--- src/rtl/gpr_access_sequencer_if.sv ---
// Sequencer-side bundle: issue port, GPR file port and execute-unit port.
// master = the sequencer, slave = decode / GPR file / execute unit.
interface gpr_access_sequencer_if #(
    parameter int DW = 8,
    parameter int AW = 3
);
    logic          issue_valid;
    logic          issue_ready;
    logic [1:0]    issue_op;
    logic [AW-1:0] issue_srcA;
    logic [AW-1:0] issue_srcB;
    logic [AW-1:0] issue_dst;

    logic          gpr_readEn;
    logic          gpr_writeEn;
    logic [AW-1:0] gpr_regA_num;
    logic [AW-1:0] gpr_regB_num;
    logic [AW-1:0] gpr_regC_num;
    logic [DW-1:0] gpr_regA_out;
    logic [DW-1:0] gpr_regB_out;
    logic [DW-1:0] gpr_regC_in;
    logic [DW-1:0] gpr_mulHighIn;

    logic [DW-1:0] exec_opA;
    logic [DW-1:0] exec_opB;
    logic          exec_start;
    logic          exec_is_mul;
    logic          exec_done;
    logic [DW-1:0] exec_res_lo;
    logic [DW-1:0] exec_res_hi;

    logic          busy;
    logic          done;
    logic          exec_err;

    modport master (
        input  issue_valid, issue_op, issue_srcA, issue_srcB, issue_dst,
               gpr_regA_out, gpr_regB_out, exec_done, exec_res_lo, exec_res_hi,
        output issue_ready, gpr_readEn, gpr_writeEn, gpr_regA_num, gpr_regB_num,
               gpr_regC_num, gpr_regC_in, gpr_mulHighIn, exec_opA, exec_opB,
               exec_start, exec_is_mul, busy, done, exec_err
    );

    modport slave (
        output issue_valid, issue_op, issue_srcA, issue_srcB, issue_dst,
               gpr_regA_out, gpr_regB_out, exec_done, exec_res_lo, exec_res_hi,
        input  issue_ready, gpr_readEn, gpr_writeEn, gpr_regA_num, gpr_regB_num,
               gpr_regC_num, gpr_regC_in, gpr_mulHighIn, exec_opA, exec_opB,
               exec_start, exec_is_mul, busy, done, exec_err
    );
endinterface

--- src/rtl/gpr_access_sequencer.sv ---
// Single-issue GPR read -> execute -> writeback sequencer.
// IDLE accept op | READ readEn | CAPT latch operands | EXEC wait done/timeout | WRITE writeback+done | FIN done, no write
module gpr_access_sequencer #(
    parameter int DW      = 8,
    parameter int AW      = 3,
    parameter int TIMEOUT = 15
) (
    input  logic                  clk,
    input  logic                  rst,
    gpr_access_sequencer_if.master bus
);
    typedef enum logic [2:0] {
        S_IDLE,
        S_READ,
        S_CAPT,
        S_EXEC,
        S_WRITE,
        S_FIN
    } state_t;

    localparam logic [1:0] OP_MUL  = 2'b01;
    localparam logic [1:0] OP_READ = 2'b10;
    localparam logic [1:0] OP_NOP  = 2'b11;
    localparam logic [7:0] CNT_LAST = 8'(TIMEOUT - 1);

    state_t        state_q, state_d;
    logic [1:0]    op_q, op_d;
    logic [AW-1:0] srca_q, srca_d;
    logic [AW-1:0] srcb_q, srcb_d;
    logic [AW-1:0] dst_q, dst_d;
    logic [DW-1:0] opa_q, opa_d;
    logic [DW-1:0] opb_q, opb_d;
    logic [DW-1:0] res_lo_q, res_lo_d;
    logic [DW-1:0] res_hi_q, res_hi_d;
    logic [7:0]    cnt_q, cnt_d;
    logic          err_q, err_d;
    logic [AW-1:0] rega_num_q, rega_num_d;
    logic [AW-1:0] regb_num_q, regb_num_d;
    logic [AW-1:0] regc_num_q, regc_num_d;
    logic [DW-1:0] regc_in_q, regc_in_d;
    logic [DW-1:0] mul_high_q, mul_high_d;

    always_ff @(posedge clk) begin
        if (rst) begin
            state_q    <= S_IDLE;
            op_q       <= '0;
            srca_q     <= '0;
            srcb_q     <= '0;
            dst_q      <= '0;
            opa_q      <= '0;
            opb_q      <= '0;
            res_lo_q   <= '0;
            res_hi_q   <= '0;
            cnt_q      <= '0;
            err_q      <= 1'b0;
            rega_num_q <= '0;
            regb_num_q <= '0;
            regc_num_q <= '0;
            regc_in_q  <= '0;
            mul_high_q <= '0;
        end else begin
            state_q    <= state_d;
            op_q       <= op_d;
            srca_q     <= srca_d;
            srcb_q     <= srcb_d;
            dst_q      <= dst_d;
            opa_q      <= opa_d;
            opb_q      <= opb_d;
            res_lo_q   <= res_lo_d;
            res_hi_q   <= res_hi_d;
            cnt_q      <= cnt_d;
            err_q      <= err_d;
            rega_num_q <= rega_num_d;
            regb_num_q <= regb_num_d;
            regc_num_q <= regc_num_d;
            regc_in_q  <= regc_in_d;
            mul_high_q <= mul_high_d;
        end
    end

    always_comb begin
        state_d    = state_q;
        op_d       = op_q;
        srca_d     = srca_q;
        srcb_d     = srcb_q;
        dst_d      = dst_q;
        opa_d      = opa_q;
        opb_d      = opb_q;
        res_lo_d   = res_lo_q;
        res_hi_d   = res_hi_q;
        cnt_d      = cnt_q;
        err_d      = err_q;
        rega_num_d = rega_num_q;
        regb_num_d = regb_num_q;
        regc_num_d = regc_num_q;
        regc_in_d  = regc_in_q;
        mul_high_d = mul_high_q;

        // Address/data outputs follow their hold registers except in the cycle that drives them.
        bus.issue_ready   = 1'b0;
        bus.gpr_readEn    = 1'b0;
        bus.gpr_writeEn   = 1'b0;
        bus.gpr_regA_num  = rega_num_q;
        bus.gpr_regB_num  = regb_num_q;
        bus.gpr_regC_num  = regc_num_q;
        bus.gpr_regC_in   = regc_in_q;
        bus.gpr_mulHighIn = mul_high_q;
        bus.exec_start    = 1'b0;
        bus.exec_is_mul   = 1'b0;
        bus.done          = 1'b0;

        case (state_q)
            S_IDLE: begin
                bus.issue_ready = 1'b1;
                if (bus.issue_valid) begin
                    op_d    = bus.issue_op;
                    srca_d  = bus.issue_srcA;
                    srcb_d  = bus.issue_srcB;
                    dst_d   = bus.issue_dst;
                    state_d = (bus.issue_op == OP_NOP) ? S_FIN : S_READ;
                end
            end
            S_READ: begin
                bus.gpr_readEn   = 1'b1;
                bus.gpr_regA_num = srca_q;
                bus.gpr_regB_num = srcb_q;
                rega_num_d       = srca_q;
                regb_num_d       = srcb_q;
                state_d          = S_CAPT;
            end
            S_CAPT: begin
                opa_d = bus.gpr_regA_out;
                opb_d = bus.gpr_regB_out;
                if (op_q == OP_READ) begin
                    state_d = S_FIN;
                end else begin
                    cnt_d   = '0;
                    state_d = S_EXEC;
                end
            end
            S_EXEC: begin
                // The counter only advances on non-done cycles, so it is zero exactly in the first EXEC cycle.
                bus.exec_start  = (cnt_q == '0);
                bus.exec_is_mul = (op_q == OP_MUL);
                if (bus.exec_done) begin
                    res_lo_d = bus.exec_res_lo;
                    res_hi_d = bus.exec_res_hi;
                    state_d  = S_WRITE;
                end else if (cnt_q == CNT_LAST) begin
                    err_d   = 1'b1;
                    state_d = S_FIN;
                end else begin
                    cnt_d = cnt_q + 8'd1;
                end
            end
            S_WRITE: begin
                bus.gpr_writeEn   = 1'b1;
                bus.gpr_regC_num  = dst_q;
                bus.gpr_regC_in   = res_lo_q;
                bus.gpr_mulHighIn = (op_q == OP_MUL) ? res_hi_q : '0;
                regc_num_d        = dst_q;
                regc_in_d         = res_lo_q;
                mul_high_d        = (op_q == OP_MUL) ? res_hi_q : '0;
                bus.done          = 1'b1;
                state_d           = S_IDLE;
            end
            S_FIN: begin
                bus.done = 1'b1;
                state_d  = S_IDLE;
            end
            default: state_d = S_IDLE;
        endcase
    end

    assign bus.exec_opA = opa_q;
    assign bus.exec_opB = opb_q;
    assign bus.busy     = (state_q != S_IDLE);
    assign bus.exec_err = err_q;

endmodule

--- src/flat_wrapper.sv ---
// flat-port wrapper written by rule: the top's interface ports become plain ports
module gpr_access_sequencer_flat 
#(
    parameter int DW      = 8,
    parameter int AW      = 3,
    parameter int TIMEOUT = 15
)
  (clk, rst, bus_issue_valid, bus_issue_op, bus_issue_srcA, bus_issue_srcB, bus_issue_dst, bus_gpr_regA_out, bus_gpr_regB_out, bus_exec_done, bus_exec_res_lo, bus_exec_res_hi, bus_issue_ready, bus_gpr_readEn, bus_gpr_writeEn, bus_gpr_regA_num, bus_gpr_regB_num, bus_gpr_regC_num, bus_gpr_regC_in, bus_gpr_mulHighIn, bus_exec_opA, bus_exec_opB, bus_exec_start, bus_exec_is_mul, bus_busy, bus_done, bus_exec_err);
  gpr_access_sequencer_if #(.DW(DW), .AW(AW)) bus_i ();
  input  logic clk;
  input  logic rst;
  input wire logic [$bits(bus_i.issue_valid)-1:0] bus_issue_valid;
  input wire logic [$bits(bus_i.issue_op)-1:0] bus_issue_op;
  input wire logic [$bits(bus_i.issue_srcA)-1:0] bus_issue_srcA;
  input wire logic [$bits(bus_i.issue_srcB)-1:0] bus_issue_srcB;
  input wire logic [$bits(bus_i.issue_dst)-1:0] bus_issue_dst;
  input wire logic [$bits(bus_i.gpr_regA_out)-1:0] bus_gpr_regA_out;
  input wire logic [$bits(bus_i.gpr_regB_out)-1:0] bus_gpr_regB_out;
  input wire logic [$bits(bus_i.exec_done)-1:0] bus_exec_done;
  input wire logic [$bits(bus_i.exec_res_lo)-1:0] bus_exec_res_lo;
  input wire logic [$bits(bus_i.exec_res_hi)-1:0] bus_exec_res_hi;
  output wire logic [$bits(bus_i.issue_ready)-1:0] bus_issue_ready;
  output wire logic [$bits(bus_i.gpr_readEn)-1:0] bus_gpr_readEn;
  output wire logic [$bits(bus_i.gpr_writeEn)-1:0] bus_gpr_writeEn;
  output wire logic [$bits(bus_i.gpr_regA_num)-1:0] bus_gpr_regA_num;
  output wire logic [$bits(bus_i.gpr_regB_num)-1:0] bus_gpr_regB_num;
  output wire logic [$bits(bus_i.gpr_regC_num)-1:0] bus_gpr_regC_num;
  output wire logic [$bits(bus_i.gpr_regC_in)-1:0] bus_gpr_regC_in;
  output wire logic [$bits(bus_i.gpr_mulHighIn)-1:0] bus_gpr_mulHighIn;
  output wire logic [$bits(bus_i.exec_opA)-1:0] bus_exec_opA;
  output wire logic [$bits(bus_i.exec_opB)-1:0] bus_exec_opB;
  output wire logic [$bits(bus_i.exec_start)-1:0] bus_exec_start;
  output wire logic [$bits(bus_i.exec_is_mul)-1:0] bus_exec_is_mul;
  output wire logic [$bits(bus_i.busy)-1:0] bus_busy;
  output wire logic [$bits(bus_i.done)-1:0] bus_done;
  output wire logic [$bits(bus_i.exec_err)-1:0] bus_exec_err;
  assign bus_i.issue_valid = bus_issue_valid;
  assign bus_i.issue_op = bus_issue_op;
  assign bus_i.issue_srcA = bus_issue_srcA;
  assign bus_i.issue_srcB = bus_issue_srcB;
  assign bus_i.issue_dst = bus_issue_dst;
  assign bus_i.gpr_regA_out = bus_gpr_regA_out;
  assign bus_i.gpr_regB_out = bus_gpr_regB_out;
  assign bus_i.exec_done = bus_exec_done;
  assign bus_i.exec_res_lo = bus_exec_res_lo;
  assign bus_i.exec_res_hi = bus_exec_res_hi;
  assign bus_issue_ready = bus_i.issue_ready;
  assign bus_gpr_readEn = bus_i.gpr_readEn;
  assign bus_gpr_writeEn = bus_i.gpr_writeEn;
  assign bus_gpr_regA_num = bus_i.gpr_regA_num;
  assign bus_gpr_regB_num = bus_i.gpr_regB_num;
  assign bus_gpr_regC_num = bus_i.gpr_regC_num;
  assign bus_gpr_regC_in = bus_i.gpr_regC_in;
  assign bus_gpr_mulHighIn = bus_i.gpr_mulHighIn;
  assign bus_exec_opA = bus_i.exec_opA;
  assign bus_exec_opB = bus_i.exec_opB;
  assign bus_exec_start = bus_i.exec_start;
  assign bus_exec_is_mul = bus_i.exec_is_mul;
  assign bus_busy = bus_i.busy;
  assign bus_done = bus_i.done;
  assign bus_exec_err = bus_i.exec_err;
  gpr_access_sequencer #(.DW(DW), .AW(AW), .TIMEOUT(TIMEOUT)) u_core (.clk(clk), .rst(rst), .bus(bus_i));
endmodule
--- config.mk ---
export PLATFORM = ihp-sg13g2
export DESIGN_NAME = gpr_access_sequencer_flat
export DESIGN_NICKNAME = d
export VERILOG_FILES = /design/src/rtl/gpr_access_sequencer_if.sv /design/src/rtl/gpr_access_sequencer.sv /design/src/flat_wrapper.sv
export SDC_FILE = /design/constraint.sdc
export NUM_CORES = 1
export LEC_CHECK = 0
export BUFFER_PORTS_ARGS = -buffer_cell sg13g2_buf_2
export CAP_MARGIN = 20
export CORE_MARGIN = 20
export CORE_UTILIZATION = 30
export CTS_CLUSTER_SIZE = 4
export DETAILED_ROUTE_END_ITERATION = 6
export MAX_ROUTING_LAYER = Metal4
export PLACE_DENSITY = 0.58
export SLEW_MARGIN = 20
export SYNTH_ARGS = -nofsm -noshare
export SYNTH_HDL_FRONTEND = slang
export SYNTH_SLANG_ARGS = --single-unit
--- constraint.sdc ---
create_clock -name clk -period 1.2 [get_ports clk]
set_input_delay 0.06 -clock clk [delete_from_list [all_inputs] [get_ports clk]]
set_output_delay 0.06 -clock clk [all_outputs]
set_load 0.02 [all_outputs]
==> run metrics, run 1 <==
peak supply drop 15.5 mV; All-Layer GR Usage 0.0775; failing checks max-fanout violations, negative setup slack; nets@finish 695; syn avg cell area 17.9 um2; Leak 0.818 uW; Routed wire per std cell 23.1 um; vias in the first global route 3383; layout cell share with drive strength beyond 1 0.220; Worst Tran Pin Value 0.208 ns; RD Place Congestion 0.657; First DRT Iteration DRCs 129; worst skew pair latency 0.30 ns; post-DP HPWL 11200 um; max-cap violations 0; endpoint class of the critical path primary output; Slew Limit Headroom 0.917; sequential share of the synthesized area 0.577; pwr/cell area 713 nW/um2; fmax 830 MHz; Setup Skew 0.00743 ns; Worst Hold Class in2reg; n_diodes 0; WP data arrival 1.14 ns; final setup vio count 1; DIE AREA 36300 um2; Die Wd 190 um; pin count of the biggest net entering global routing 17; Cell Area, Synth 6790 um2; leading area contributor after synthesis dfrbpq_1; clock tree from TritonCTS built; site row count 39; max-fanout violation count 1; port bufs 95; Worst EP required 1.14 ns; core area 22100 um2; Most used DFF post-synth dfrbpq_1; Hold Violations, Final 0; global-route wire length before repair 22600 um; synthesized instance count 380; area grow syn2layout 52.0%; unique cell type count in the Yosys netlist 31; most frequent cell after synthesis nand2_1; final hold slack 0.0578 ns; Worst Setup Start Kind flop; CTS root buffer buf_8; register bit total from synthesis 80; kind of critical path reg2out; Period minus WS final 1.20 ns; Die Span Y 190 um; vias 3213; dpl ws 0.0928 ns; Routed WL 14900 um; Synth warnings 1; vias per cell 4.97; clk sinks 80; top cells by area, synth dfrbpq_1 (58%), nand2_1 (9.9%), mux2_1 (6.9%); status finished with violations; fin crit share 1.00; CTS buffer count 17; Reg clk slew, reported paths 0.03 ns; CTS Buffer Depth 2; I/O pins 96; RSZ-0062 raised after global routing yes; TritonRoute pass-1 iters 5; ANT nets after route 0; top cells by count, synth nand2_1 (93), dfrbpq_1 (80), a21oi_1 (47); GR Overflow Total 0; hold depth 3; initial core utilization 0.307; initial antenna violation count 0; DRC Markers 0; Final Max Slew Viols 0; top-area cell type share of the netlist area 0.577; H-tree levels 4; # fillers 1302; final setup margin -0.00417 ns; worst-path fanout max 5; tap cells 0; Reg2Reg Depth 4
-- flip-flops by register name, indices dropped and copies added (netlist names) --
| register | cells |
|---|---|
| u_core.srcb_q | 3 |
| u_core.state_q | 3 |
| u_core.op_q | 2 |
| u_core.bus.exec_opA | 8 |
| u_core.regc_num_q | 3 |
| u_core.regc_in_q | 8 |
| u_core.bus.exec_err | 1 |
| u_core.res_lo_q | 8 |
| u_core.rega_num_q | 3 |
| u_core.bus.exec_opB | 8 |
| u_core.mul_high_q | 8 |
| u_core.res_hi_q | 8 |
| u_core.dst_q | 3 |
| u_core.srca_q | 3 |
| u_core.cnt_q | 8 |
| u_core.regb_num_q | 3 |
-- critical path: stages (launching register included) --
cell and delay, ns:
dfrbpq_2 0.20, nand3b_1 0.14, or4_2 0.23, nor4_2 0.12
buf_2 0.14
-- layer usage --
metal,wire length (um),GRT usage
Metal4,241,0.000742
Metal2,8210,0.139
Metal3,6500,0.0894
Metal5,0,-
-- final timing paths --
path / from / endpoint / slack (ns)
max reg2reg: u_core.cnt_q[4]$_SDFFE_PP0P_ / u_core.cnt_q[4]$_SDFFE_PP0P_ / 0.08
min: rst / u_core.state_q[0]$_SDFFE_PP0P_ / 0.06
max: u_core.state_q[2]$_SDFFE_PP0P_ / bus_exec_start / -0.004
min reg2reg: u_core.res_hi_q[7]$_SDFFE_PP0P_ / u_core.res_hi_q[7]$_SDFFE_PP0P_ / 0.30
-- final cells by class --
class | count | area, um2 | share of cell area
clock buffers | 17 | 749 | 0.0726
inverters | 10 | 56.2 | 0.00545
flip-flops and latches | 80 | 3920 | 0.380
multi-input cells | 265 | 2590 | 0.251
repair buffers | 194 | 2420 | 0.234
tie cells | 80 | 581 | 0.0562
-- power breakdown --
part	internal, uW	switching, uW	total (uW)
Sequential	3750	37.0	3790
Combinational	372	358	729
Clock	1990	851	2840
-- stage by stage --
stage	power, uW	utilization	setup TNS [ns]	cell area, um2	instances
after floorplan	4160	-	0	7370	459
after global placement	4380	0.376	0	8340	569
after detailed placement	4390	0.376	0	8340	569
after CTS	7400	0.449	-0.170	9940	632
after global routing	7610	0.466	-1.81	10300	646
final	7360	0.466	-0.00417	10300	646
-- placed cells by master (no fill, tap or decap), drive strengths merged, types with 6 or more instances in the layout --
cell and n:
mux2 26, buf 168, tiehi 80, nor2 13
a21oi 47, dfrbpq 80, and2 36, nand2 93
inv 10, dlygate4sd3 43, nor3 6
-- logic make-up (layout without fill, tap and decap cells) --
group           after synthesis  after routing  share of synthesized area
mux                          26             26                     0.0694
flops                        80             80                      0.577
buf+inv                      34            221                     0.0443
compound gates               59             59                     0.0836
simple gates                177            177                      0.218
xor+xnor                      3              3                    0.00641
other cells                   1             80                    0.00107
-- timing repair --
item / 4_1_cts / 5_1_grt
hold buffers: 43 / 0
setup endpoints to repair: 24 / 40
endpoints found under the hold margin: 43 / 0
setup buffers: 3 / 14
gates resized for setup: 21 / 24
pin swaps: 0 / 3
(Power assumes the default switching activity.)
==> inputs of run 2 (changes only) <==
PLACE_DENSITY = 0.6   (was 0.58)
clock period = 1.05 ns   (was 1.2 ns; I/O delays follow)
==> run metrics, run 2 (synthesized netlist as in run 1, its figures left out) <==
Reg clk slew, reported paths 0.03 ns; worst r2r dst u_core.cnt_q[4]$_SDFFE_PP0P_; CTS Buffer Depth 2; CTS buffer count 17; final setup margin -0.179 ns; Final Non-Filler Cells 685; Worst Setup Start Kind flop; Worst Tran Pin Value 0.253 ns; All-Layer GR Usage 0.0821; CTS root buffer buf_8; layout cell share with drive strength beyond 1 0.305; Worst EP required 1.00 ns; pin count of the biggest net entering global routing 17; Worst R2R Start u_core.state_q[0]$_SDFFE_PP0P_; fin crit share 1.17; kind of critical path reg2out; worst skew pair latency 0.30 ns; CP dominant cell by count buf_8; Final Max Slew Viols 0; commonest cells after routing, fill and taps aside buf_2 (81), tiehi (80), dfrbpq_1 (77); DIE AREA 36300 um2; GR Overflow Total 0; final hold slack 0.0800 ns; crit-path max cell delay 0.19 ns; Routed WL 16200 um; post-layout instance area 11300 um2; total placed instance area 8520 um2; final setup vio count 63; max-cap violations 0; post-DP HPWL 11600 um; TritonRoute pass-1 iters 4; H-tree levels 4; cell chain of the critical path buf_8, nand3b_1, buf_8, buf_16, mux2_1, buf_8; CP max-delay cell dfrbpq_2; First DRT Iteration DRCs 120; peak supply drop 12.3 mV; Die Span Y 190 um; global-route wire length before repair 24000 um; worst-path fanout max 7; core area 22100 um2; endpoint class of the critical path primary output; I/O pins 96; site row count 39; status finished with violations; Cells after DPL 586; ANT nets after route 0; Slew Limit Headroom 0.899; nets@finish 734; R2R Setup Slk -0.08 ns; Worst Hold Class in2reg; hold depth 4; vias in the first global route 3567; vias 3360; Routed wire per std cell 23.6 um; clk sinks 80; Setup Skew 0.00676 ns; Leak 0.782 uW; vias per cell 4.91; WP data arrival 1.18 ns; hold path start bus_exec_done; Die Wd 190 um; port bufs 95; n_diodes 0; final core area utilization 0.508; most common cell after layout, fill and taps aside buf_2; initial antenna violation count 0; failing checks max-fanout violations, negative setup slack; dpl ws -0.0551 ns; hold path endpoint u_core.cnt_q[3]$_SDFFE_PP0P_; fmax 814 MHz; RD Place Congestion 0.653; RSZ-0062 raised after global routing yes; DRC Markers 0; tap cells 0; max-fanout violation count 1; area grow syn2layout 65.8%; Hold Violations, Final 0; initial core utilization 0.307; pwr/cell area 764 nW/um2; clock tree from TritonCTS built; Reg2Reg Depth 8; Period minus WS final 1.23 ns
run 2: worst max path at each step:
stage / to / slack, ns / cells past startpoint / startpoint
after global routing: bus_exec_start / -0.26 / 4 / u_core.state_q[0]$_SDFFE_PP0P_
final: bus_gpr_regC_in[6] / -0.18 / 6 / u_core.state_q[1]$_SDFFE_PP0P_
after floorplan: bus_exec_start / 0.004 / 5 / u_core.state_q[2]$_SDFFE_PP0P_
after detailed placement: u_core.cnt_q[0]$_SDFFE_PP0P_ / -0.06 / 5 / u_core.state_q[0]$_SDFFE_PP0P_
after global placement: u_core.cnt_q[0]$_SDFFE_PP0P_ / 0.005 / 5 / u_core.state_q[0]$_SDFFE_PP0P_
after CTS: bus_gpr_mulHighIn[1] / -0.19 / 6 / u_core.state_q[2]$_SDFFE_PP0P_
run 2: timing repair:
item                                   4_1_cts  5_1_grt
pin swaps                                    4       36
setup endpoints to repair                   45       94
endpoints found under the hold margin       44        0
gates cloned                                 0        0
resized for setup                           51       70
setup buffers                               24       21
hold buffers                                44        0
run 2: critical path, delay by kind of cell, from the launching register on:
| kind | cells | cell delay (ns) |
|---|---|---|
| flip-flops | 1 | 0.19 |
| AND/OR/NAND/NOR | 1 | 0.13 |
| multiplexers | 1 | 0.16 |
| buffers and inverters | 4 | 0.38 |
run 2: per-stage QoR:
step	total power [uW]	setup TNS (ns)
floorplan	4750	0
global placement	5050	0
detailed placement	5060	-0.220
CTS	8540	-4.46
global route	8870	-11.13
finish	8600	-5.31
run 2: final cells by class:
class,count,area (um2)
Fill cell,1243,10900
Sequential cell,80,3920
Timing Repair Buffer,233,3150
Multi-Input combinational cell,265,2800
Tie cell,80,581
Inverter,10,56.2
Clock buffer,17,749
run 2: where the power goes:
| part | switching (uW) | total [uW] | internal (uW) |
|---|---|---|---|
| clock | 979 | 3260 | 2280 |
| sequential | 40.1 | 4330 | 4280 |
| combinational | 459 | 1020 | 562 |
run 2: layer usage:
layer,vias up,routed length (um),GRT usage
Metal5,-,0,-
Metal4,0,151,0
Metal2,1479,9340,0.154
Metal1,1849,-,-
Metal3,32,6680,0.0901
==> inputs of run 3 (changes only) <==
--- a/config.mk
+++ b/config.mk
@@ -10,7 +10,7 @@
 export CORE_MARGIN = 20
-export CORE_UTILIZATION = 30
-export CTS_CLUSTER_SIZE = 4
+export CORE_UTILIZATION = 49
+export CTS_CLUSTER_SIZE = 7
 export DETAILED_ROUTE_END_ITERATION = 6
 export MAX_ROUTING_LAYER = Metal4
-export PLACE_DENSITY = 0.6
+export PLACE_DENSITY = 0.86
 export SLEW_MARGIN = 20
--- a/constraint.sdc
+++ b/constraint.sdc
@@ -3,2 +3,2 @@
 set_output_delay 0.0525 -clock clk [all_outputs]
-set_load 0.02 [all_outputs]
+set_load 0.1 [all_outputs]
==> run metrics, run 3 (synthesized netlist as in run 1, its figures left out) <==
layout cell share with drive strength beyond 1 0.390; Routed wire per std cell 38.5 um; n_diodes 0; Hold Violations, Final 0; WL Metal3 9580 um; CP max-delay cell mux2_2; worst skew pair latency 0.34 ns; worst-path fanout max 8; pwr/cell area 686 nW/um2; H-tree levels 4; fmax 694 MHz; final core area utilization 0.909; vias per cell 6.64; GR Overflow Total 0; Metal4 routed WL 4530 um; DIE AREA 24900 um2; vias in the first global route 4118; clock tree from TritonCTS built; commonest cells after routing, fill and taps aside buf_2 (81), tiehi (80), buf_1 (75); core area 13300 um2; Reg clk slew, reported paths 0.04 ns; Final Non-Filler Cells 712; kind of critical path reg2out; final setup margin -0.390 ns; cell chain of the critical path buf_1, nor2b_2, nor2b_2, buf_8, mux2_2, buf_16; Worst Setup Start Kind flop; max-cap violations 0; Routed WL 27400 um; Die Wd 158 um; CP dominant cell by count nor2b_2; endpoint class of the critical path primary output; TritonRoute pass-1 iters 5; tap cells 0; fin crit share 1.37; RSZ-0062 raised after global routing yes; post-DP HPWL 11900 um; I/O pins 96; ANT nets after route 0; Die Span Y 158 um; Worst EP required 1.00 ns; RD Place Congestion 0.697; site row count 30; Period minus WS final 1.44 ns; area grow syn2layout 77.7%; nets@finish 747; Leak 0.247 uW; status finished with violations; clk sinks 80; Worst Tran Pin Value 0.275 ns; WP data arrival 1.39 ns; final setup vio count 111; Slew Limit Headroom 0.890; Final Max Slew Viols 0; max-fanout violation count 1; pin count of the biggest net entering global routing 17; Worst Hold Class in2reg; Routed Metal2 length 13300 um; initial antenna violation count 0; DRC Markers 0; CTS buffer count 17; All-Layer GR Usage 0.168; most common cell after layout, fill and taps aside buf_2; Power Total 8280 uW; port bufs 95; crit-path max cell delay 0.22 ns; global-route wire length before repair 32500 um; initial core utilization 0.511; Cells after DPL 579; vias 4730; peak supply drop 14.9 mV; dpl ws -0.0261 ns; failing checks max-fanout violations, negative setup slack; CTS root buffer buf_4; Setup Skew 0.0103 ns; CTS Buffer Depth 2; First DRT Iteration DRCs 552
## run 3: layer usage
metal | global-route usage | up-vias | part of all wire
Metal1 | - | 1901 | -
Metal5 | - | - | 0
Metal4 | 0.0136 | 0 | 0.17
Metal3 | 0.146 | 532 | 0.35
Metal2 | 0.352 | 2297 | 0.48
## run 3: path summary, 6_finish.rpt
kind / startpoint / to / slack [ns] / cells after the start
worst max-delay path: u_core.state_q[0]$_SDFFE_PP0P_ / bus_gpr_regB_num[2] / -0.39 / 6
worst min register to register: u_core.res_lo_q[3]$_SDFFE_PP0P_ / u_core.res_lo_q[3]$_SDFFE_PP0P_ / 0.32 / 2
worst min-delay path: bus_exec_done / u_core.cnt_q[5]$_SDFFE_PP0P_ / 0.04 / 4
worst max register to register: u_core.state_q[0]$_SDFFE_PP0P_ / u_core.rega_num_q[2]$_SDFF_PP0_ / -0.25 / 8
## run 3: stage by stage
step                setup TNS, ns  cell area (um2)  hold slack [ns]
finish                     -19.12            12100           0.0392
global route               -24.00            12100          0.00930
CTS                        -11.27            11400          0.00353
detailed placement         -0.150             9550            0.225
global placement                0             9550            0.222
floorplan                   -3.65             7510            0.153
## run 3: cell type report
cell class / count / area (um2)
tie: 80 / 581
multi-input combinational: 265 / 2970
timing repair buffer: 246 / 4030
inverter: 10 / 67.1
clock buffer: 31 / 494
sequential: 80 / 3930
fill: 265 / 1210
## run 3: what timing repair did
item / CTS / global route
gates resized for setup: 56 / 94
pin swaps: 16 / 39
endpoints found under the setup margin: 60 / 110
hold buffers: 44 / 0
setup buffers: 40 / 29
endpoints found under the hold margin: 44 / 0
## run 3: critical path: cells and delay by family (launching register included)
family / cells / cell delay [ns]
buffers and inverters: 3 / 0.33
AND/OR/NAND/NOR: 2 / 0.29
multiplexers: 1 / 0.22
flip-flops: 1 / 0.21
## run 3: power breakdown
group          internal, uW  switching, uW
registers              4270           58.7
clock network          1300            966
logic                   750            930
